**src/rtl/wc_io_mux.sv**
```systemverilog
`default_nettype none
// ============================================================================
// Module   : wc_io_mux
// Brief    : Pin-reduction shim. Deserialises narrow input beats into the
//            core D word and serialises the core Z word onto narrow pins.
// Revision : 1.0 - initial release
// ============================================================================
module wc_io_mux #(
    parameter int CORE_IN_W  = 80,
    parameter int CORE_OUT_W = 40,
    parameter int PIN_IN_W   = 16,
    parameter int PIN_OUT_W  = 8
) (
    input  logic                  clk,
    input  logic                  rst,
    input  logic [PIN_IN_W-1:0]   pin_din,
    input  logic                  pin_din_vld,
    input  logic                  pin_din_sof,
    output logic [CORE_IN_W-1:0]  core_d,
    output logic                  core_d_vld,
    input  logic [CORE_OUT_W-1:0] core_z,
    input  logic                  core_z_vld,
    output logic [PIN_OUT_W-1:0]  pin_dout,
    output logic                  pin_dout_vld,
    output logic                  pin_dout_sof,
    output logic                  ovf
);

    localparam int c_in_beats  = (CORE_IN_W + PIN_IN_W - 1) / PIN_IN_W;
    localparam int c_out_beats = (CORE_OUT_W + PIN_OUT_W - 1) / PIN_OUT_W;
    localparam int c_in_pad_w  = c_in_beats * PIN_IN_W;
    localparam int c_out_pad_w = c_out_beats * PIN_OUT_W;
    localparam int c_in_cnt_w  = (c_in_beats > 1) ? $clog2(c_in_beats) : 1;
    localparam int c_out_cnt_w = $clog2(c_out_beats + 1);
    localparam logic [c_in_cnt_w-1:0]  c_in_last  = c_in_cnt_w'(c_in_beats - 1);
    localparam logic [c_out_cnt_w-1:0] c_out_last = c_out_cnt_w'(c_out_beats);

    // ------------------------------------------------------------------
    // Deserialiser
    // ------------------------------------------------------------------
    logic [c_in_cnt_w-1:0] r_in_cnt;
    logic [c_in_pad_w-1:0] r_stage;
    logic [c_in_pad_w-1:0] w_stage_nxt;
    logic [c_in_cnt_w-1:0] w_slot;
    logic                  w_word_done;
    logic [CORE_IN_W-1:0]  r_core_d;
    logic                  r_core_d_vld;

    always_comb begin
        w_slot      = pin_din_sof ? '0 : r_in_cnt;
        w_stage_nxt = r_stage;
        w_stage_nxt[w_slot*PIN_IN_W +: PIN_IN_W] = pin_din;
        w_word_done = pin_din_vld && (w_slot == c_in_last);
    end

    always_ff @(posedge clk or posedge rst) begin
        if (rst) begin
            r_in_cnt     <= '0;
            r_stage      <= '0;
            r_core_d     <= '0;
            r_core_d_vld <= 1'b0;
        end else begin
            r_core_d_vld <= 1'b0;
            if (pin_din_vld) begin
                r_stage <= w_stage_nxt;
                if (w_word_done) begin
                    r_core_d     <= w_stage_nxt[CORE_IN_W-1:0];
                    r_core_d_vld <= 1'b1;
                    r_in_cnt     <= '0;
                end else begin
                    r_in_cnt <= w_slot + c_in_cnt_w'(1);
                end
            end
        end
    end

    // ------------------------------------------------------------------
    // Serialiser
    // ------------------------------------------------------------------
    typedef enum logic [0:0] {
        S_IDLE  = 1'b0,
        S_SHIFT = 1'b1
    } state_t;

    state_t                 r_state, w_state_nxt;
    logic [c_out_pad_w-1:0] r_shift, w_shift_nxt;
    logic [c_out_cnt_w-1:0] r_out_cnt, w_out_cnt_nxt;
    logic [CORE_OUT_W-1:0]  r_hold, w_hold_nxt;
    logic                   r_hold_full, w_hold_full_nxt;
    logic [PIN_OUT_W-1:0]   r_dout, w_dout_nxt;
    logic                   r_dout_vld, w_dout_vld_nxt;
    logic                   r_dout_sof, w_dout_sof_nxt;
    logic                   r_ovf, w_ovf_nxt;
    logic [c_out_pad_w-1:0] w_z_pad, w_hold_pad, w_load_word;
    logic                   w_load, w_last, w_drain;

    always_comb begin
        w_z_pad                     = '0;
        w_z_pad[CORE_OUT_W-1:0]     = core_z;
        w_hold_pad                  = '0;
        w_hold_pad[CORE_OUT_W-1:0]  = r_hold;

        w_state_nxt     = r_state;
        w_shift_nxt     = r_shift;
        w_out_cnt_nxt   = r_out_cnt;
        w_hold_nxt      = r_hold;
        w_hold_full_nxt = r_hold_full;
        w_dout_nxt      = '0;
        w_dout_vld_nxt  = 1'b0;
        w_dout_sof_nxt  = 1'b0;
        w_ovf_nxt       = r_ovf;
        w_load          = 1'b0;
        w_load_word     = w_z_pad;
        w_last          = (r_state == S_SHIFT) && (r_out_cnt == c_out_last);
        w_drain         = w_last && r_hold_full;

        case (r_state)
            S_IDLE: begin
                if (core_z_vld) begin
                    w_load = 1'b1;
                end
            end
            S_SHIFT: begin
                if (!w_last) begin
                    w_dout_nxt     = r_shift[PIN_OUT_W-1:0];
                    w_shift_nxt    = r_shift >> PIN_OUT_W;
                    w_out_cnt_nxt  = r_out_cnt + c_out_cnt_w'(1);
                    w_dout_vld_nxt = 1'b1;
                end else if (r_hold_full) begin
                    w_load          = 1'b1;
                    w_load_word     = w_hold_pad;
                    w_hold_full_nxt = 1'b0;
                end else if (core_z_vld) begin
                    w_load = 1'b1;
                end else begin
                    w_state_nxt   = S_IDLE;
                    w_out_cnt_nxt = '0;
                end
                // A draining holding slot can accept a new word in the same cycle.
                if (core_z_vld) begin
                    if (w_drain || (!r_hold_full && !w_last)) begin
                        w_hold_nxt      = core_z;
                        w_hold_full_nxt = 1'b1;
                    end else if (r_hold_full) begin
                        w_ovf_nxt = 1'b1;
                    end
                end
            end
            default: begin
                w_state_nxt = S_IDLE;
            end
        endcase

        if (w_load) begin
            w_state_nxt    = S_SHIFT;
            w_dout_nxt     = w_load_word[PIN_OUT_W-1:0];
            w_shift_nxt    = w_load_word >> PIN_OUT_W;
            w_out_cnt_nxt  = c_out_cnt_w'(1);
            w_dout_vld_nxt = 1'b1;
            w_dout_sof_nxt = 1'b1;
        end
    end

    always_ff @(posedge clk or posedge rst) begin
        if (rst) begin
            r_state <= S_IDLE;
        end else begin
            r_state <= w_state_nxt;
        end
    end

    always_ff @(posedge clk or posedge rst) begin
        if (rst) begin
            r_shift     <= '0;
            r_out_cnt   <= '0;
            r_hold      <= '0;
            r_hold_full <= 1'b0;
            r_dout      <= '0;
            r_dout_vld  <= 1'b0;
            r_dout_sof  <= 1'b0;
            r_ovf       <= 1'b0;
        end else begin
            r_shift     <= w_shift_nxt;
            r_out_cnt   <= w_out_cnt_nxt;
            r_hold      <= w_hold_nxt;
            r_hold_full <= w_hold_full_nxt;
            r_dout      <= w_dout_nxt;
            r_dout_vld  <= w_dout_vld_nxt;
            r_dout_sof  <= w_dout_sof_nxt;
            r_ovf       <= w_ovf_nxt;
        end
    end

    assign core_d       = r_core_d;
    assign core_d_vld   = r_core_d_vld;
    assign pin_dout     = r_dout;
    assign pin_dout_vld = r_dout_vld;
    assign pin_dout_sof = r_dout_sof;
    assign ovf          = r_ovf;

endmodule
`default_nettype wire

```
**config.mk**
```make
export PLATFORM = ihp-sg13g2
export DESIGN_NAME = wc_io_mux
export DESIGN_NICKNAME = d
export VERILOG_FILES = /design/src/rtl/wc_io_mux.sv
export SDC_FILE = /design/constraint.sdc
export NUM_CORES = 1
export LEC_CHECK = 0
export BUFFER_PORTS_ARGS = -buffer_cell sg13g2_buf_2
export CELL_PAD_IN_SITES_DETAIL_PLACEMENT = 1
export CELL_PAD_IN_SITES_GLOBAL_PLACEMENT = 1
export CORE_MARGIN = 20
export CORE_UTILIZATION = 40
export DETAILED_ROUTE_END_ITERATION = 6
export PLACE_DENSITY_LB_ADDON = 0.3
export REMOVE_ABC_BUFFERS = 1
export SLEW_MARGIN = 15
export SYNTH_ARGS = -nofsm -noshare
export SYNTH_HDL_FRONTEND = slang
export SYNTH_SLANG_ARGS = --single-unit
```
**constraint.sdc**
```tcl
create_clock -name clk -period 11 [get_ports clk]
set_input_delay 2.2 -clock clk [delete_from_list [all_inputs] [get_ports clk]]
set_output_delay 2.2 -clock clk [all_outputs]
set_load 0.005 [all_outputs]
```
# Word-level counts from Yosys, hierarchy flattened
# Index checks and enable logic that the tools add are counted.
[word_totals]
output_inout_bits = 92
reg_bits = 260
in_bits = 61
word_cells = 71
[op_classes]
reduce_logical = 13
n_bitwise = 2
n_shift = 2
eq_ne = 5
muxes = 33
addsub = 3
[ops]
columns = ["op", "n"]
rows = [
  ["40-bit two-way mux", 6],
  ["80-bit bitwise mux", 1],
  ["16-bit by 34-bit variable shift with 80-bit output, first input constant", 1],
  ["16-bit by 34-bit indexed part select with 80-bit output", 1],
  ["7-bit negation with 34-bit output", 1],
  ["8-bit two-way mux", 3],
  ["3-bit two-way mux", 7],
  ["1-bit two-way mux", 15],
  ["3-bit by 1-bit adder with 3-bit output, second input constant", 2],
  ["3-bit == test, second input constant", 2],
  ["3-bit != test, second input constant", 2],
  ["3-bit AND reduction", 2],
  ["1-bit logical AND", 4],
  ["2-bit AND reduction", 2],
  ["4-bit AND reduction", 1],
  ["1-bit zero test", 2],
  ["2-bit != test, second input constant", 1],
  ["1-bit inverter", 2],
  ["1-bit one-hot mux with 2 select lines", 1],
  ["2-bit nonzero test", 1],
  ["1-bit logical OR", 1],
]

# Logic depth before layout (Yosys ltp)
[depth]
depth_word = 7
depth_mapped = 7
ltp_nobuf = 4

# Worst setup path before layout
# Ideal clock, no wire load.
[synth_timing]
path_type = "input -> register"
start = "input pin_din_vld"
end = "register r_core_d[10], in the netlist core_d[10]"
path_buffers = 4
t_arrival_ps = 2873
required_time_ps = 10882
stages = 7
setup_ps = 118
path_slack_ps = 8009
path_cell_list = "buf_8 nor2b_1 nand3_1 buf_1 buf_4 buf_4 mux2_1"
[synth_via]
elab_chain_len = 2
[synth_rtl]
columns = ["element", "line", "text"]
rows = [
  ["start: declaration", "17", "input logic pin_din_vld,"],
  ["1-bit logical AND", "53", "w_word_done = pin_din_vld && (w_slot == c_in_last);"],
  ["2-bit AND reduction (no line) (*)", "-", ""],
  ["end signal: assignment", "67", "r_core_d <= w_stage_nxt[CORE_IN_W-1:0];"],
  ["end: declaration", "46", "logic [CORE_IN_W-1:0] r_core_d;"],
]
# Mark *: on every way between the ends. The rest lies on a longest branch, timed or not.
# A chain may end at the register's enable or synchronous reset.

# Final worst setup path
[layout_timing]
start = "input pin_din_vld"
end = "register r_core_d[0], in the netlist core_d[0]"
# Same word-level chain as after synthesis.

==> flow_summary_export.csv <==
group,metric,value,unit
finish,syn_to_final_growth,18.20,%
timing,worst_pin_slew,535.0,ps
clock_tree,cts_tree,"done",
timing,finalWorstSetupSlack,7190,ps
timing,min_period,3810,ps
power,comb_power_share,14.8,%
power,p_int,2.370,mW
synthesis,synthDominantCellAreaShare,65.61,%
finish,fillers,2584,
global_route,grt_overflow,0,
finish,drive_above_1_share,19.84,%
power,clockPowerShare,25.5,%
synthesis,netlist_top_cells_count,"dfrbpq_1, mux2_1, o21ai_1",
power,p_sw,549.0,uW
clock_tree,post-cts-setup-buffer-count,0,
synthesis,ys_top_cells_by_area,"dfrbpq_1, mux2_1, o21ai_1",
power,switching_share,18.80,%
timing,setup_tns,0,ps
placed_design,dpl_cell_area,19030,um^2
die,io_pins,153,
die,tap_cells,0,
clock_tree,hold_buffers,0,
global_route,grt_max_degree,9,
timing,timing.slew.headroom,78.66,%
critical_path,critPathMaxFanout,8,
finish,multi_input_area,5166,um^2
die,initial_core_util,41.08,%
die,dieArea,62230,um^2
critical_path,cp.arrival,3980,ps
hold_path,hold_class,"reg2reg",
finish,diodes,0,
die,coreArea,42720,um^2
placed_design,io_buffer_count,152,
die,rows,54,
detailed_routing,viasPerCell,6.262,
timing,hold_viol,0,
clock_tree,cts-resized-gates,0,
synthesis,synthDistinctLibCells,21,
finish,final_nets,1048,
critical_path,crit_type,"in2reg",
synthesis,syn_area,17550,um^2
finish,fin_util,48.56,%
clock_tree,cts.sinks,235,
timing,drv_fanout,0,
detailed_routing,drcViolationCount,0,
timing,slew_viol_final,0,
placed_design,gp_congestion,0.5239,
timing,rsz0062_at_grt,"no",
synthesis,synth.avg_cell_area,23.40,um^2
detailed_routing,routedWlPerCell,33.79,um
critical_path,crit_path_start_kind,"primary input",
global_route,track_usage,7.150,%
finish,regArea,11510,um^2
detailed_routing,first_pass_iters,4,
critical_path,required,11170,ps
power,ir_worst_vdd,1042,uV
clock_tree,cts.clk_slew.worst_paths,30,ps
detailed_routing,vias,6187,
synthesis,synthFlopType,"dfrbpq_1",
timing,setup_viol,0,
power,p_per_area,140.8,nW/um^2
synthesis,yosysSeqAreaShare,65.61,%
synthesis,yosys_warnings,1,
critical_path,cp-end-kind,"flop",
global_route,grt_pass1_vias,7149,
power,seq_power_share,59.7,%
synthesis,ys_ff_latch,235,
placed_design,pre_cts_ws,6839,ps
global_route,antenna_found_initial,0,
detailed_routing,route.antenna.remaining_nets,0,
clock_tree,cts_max_path_buffers,3,
clock_tree,worstSkewPairLatency,290,ps
clock_tree,numCtsBuffers,39,
timing,finalCritPeriodShare,34.64,%
detailed_routing,finalWirelength,33.38,mm
run,cap_violations,0,
power,leakagePower,1452,nW
status,status,"completed",
synthesis,synth_cells,750,
timing,holdWs,282.5,ps
die,chipHeight,249.5,um
die,die_w,249.5,um
clock_tree,cts-htree-levels,3,
detailed_routing,drtIter0Drc,291,
placed_design,place_hpwl,25.35,mm
synthesis,synth_most_common_cell,"dfrbpq_1",
synthesis,yosys.area.top_type,"dfrbpq_1",
clock_tree,root_buffer,"buf_8",
finish,fin_area,20740,um^2
global_route,grt_pass1_wl,51.77,mm
timing,finalClockSkew,5.540,ps
timing,fmax,262.5,MHz
final timing paths:
| kind | end | cells past startpoint | slack, ps | startpoint |
|---|---|---|---|---|
| setup / recovery | core_d[0]$_DFFE_PP0P_ | 8 | 7190 | pin_din_vld |
| hold / removal | r_shift[30]$_DFFE_PP0P_ | 2 | 280 | r_hold[38]$_DFFE_PP0P_ |
| setup reg to reg | r_hold[37]$_DFFE_PP0P_ | 7 | 8940 | r_out_cnt[0]$_DFFE_PP0P_ |
| hold reg to reg | r_shift[30]$_DFFE_PP0P_ | 2 | 280 | r_hold[38]$_DFFE_PP0P_ |
| max in group asynchronous | r_shift[11]$_DFFE_PP0P_ | 9 | 7200 | rst |
| min in group asynchronous | r_shift[23]$_DFFE_PP0P_ | 2 | 2170 | rst |
registers in the layout, indices dropped and copies added (netlist names):
register / flops
core_d: 80
core_d_vld: 1
ovf: 1
pin_dout: 8
pin_dout_sof: 1
pin_dout_vld: 1
r_hold: 40
r_hold_full: 1
r_in_cnt: 3
r_out_cnt: 3
r_shift: 32
r_stage: 64
cell type report:
class / instances / share of cell area, %
Inverter: 47 / 1.242
Sequential cell: 235 / 55.50
Timing Repair Buffer: 251 / 10.11
Clock buffer: 42 / 8.240
Multi-Input combinational cell: 413 / 24.90
critical path: stages:
cell and delay, ps:
buf_2 100, nor2b_1 160, nand3_1 420, buf_1 280
buf_1 220, buf_1 220, buf_1 210, mux2_1 170
through the flow:
stage                     power, mW  instances
after detailed placement      2.194        946
final                         2.921        988
after global routing          3.040        988
after floorplan               1.988        695
after global placement        2.178        946
after CTS                     2.942        988
power groups by stage:
stage	sequential [mW]	combinational, mW	clock (mW)
5_1_grt	1.77	0.482	0.784
6_report	1.74	0.432	0.745
2_1_floorplan	1.73	0.253	0
3_3_place_gp	1.75	0.425	0
4_1_cts	1.75	0.440	0.753
3_5_place_dp	1.76	0.437	0
layer usage:
metal   wire, um  part of all wire (%)  GRT usage (%)  up-vias
Metal5         0                     0              0        -
Metal4        58                  0.17              0        0
Metal3     15940                    48          12.09       19
Metal2     17390                    52          17.00     2892
Metal1         -                     -              -     3276
cell usage in the layout (no fill, tap or decap), types with 2 or more instances in the layout:
cell type  netlist  final
a21oi_1         37     37
a22oi_1         32     32
and2_1          35     35
buf_1           18     99
buf_16           0     33
buf_2           20    152
buf_8            6      9
dfrbpq_1       235    235
inv_1           46     46
mux2_1         153    153
nand2_1         16     16
nand2b_1         4      4
nand3_1         37     37
nand4_1          2      2
nor2_1           7      7
nor2b_1          5      5
nor3_1           3      3
o21ai_1         80     80
cell families (layout without fill, tap and decap cells):
kind of cell	Yosys count	in the layout	share of synthesized area [%]
AND/OR/NAND/NOR	111	111	5.584
flip-flops	235	235	65.61
AO/OA/AOI/OAI	149	149	8.027
multiplexers	153	153	15.82
buffers and inverters	102	340	4.963
Note: power is estimated with default switching activity, not from simulation.
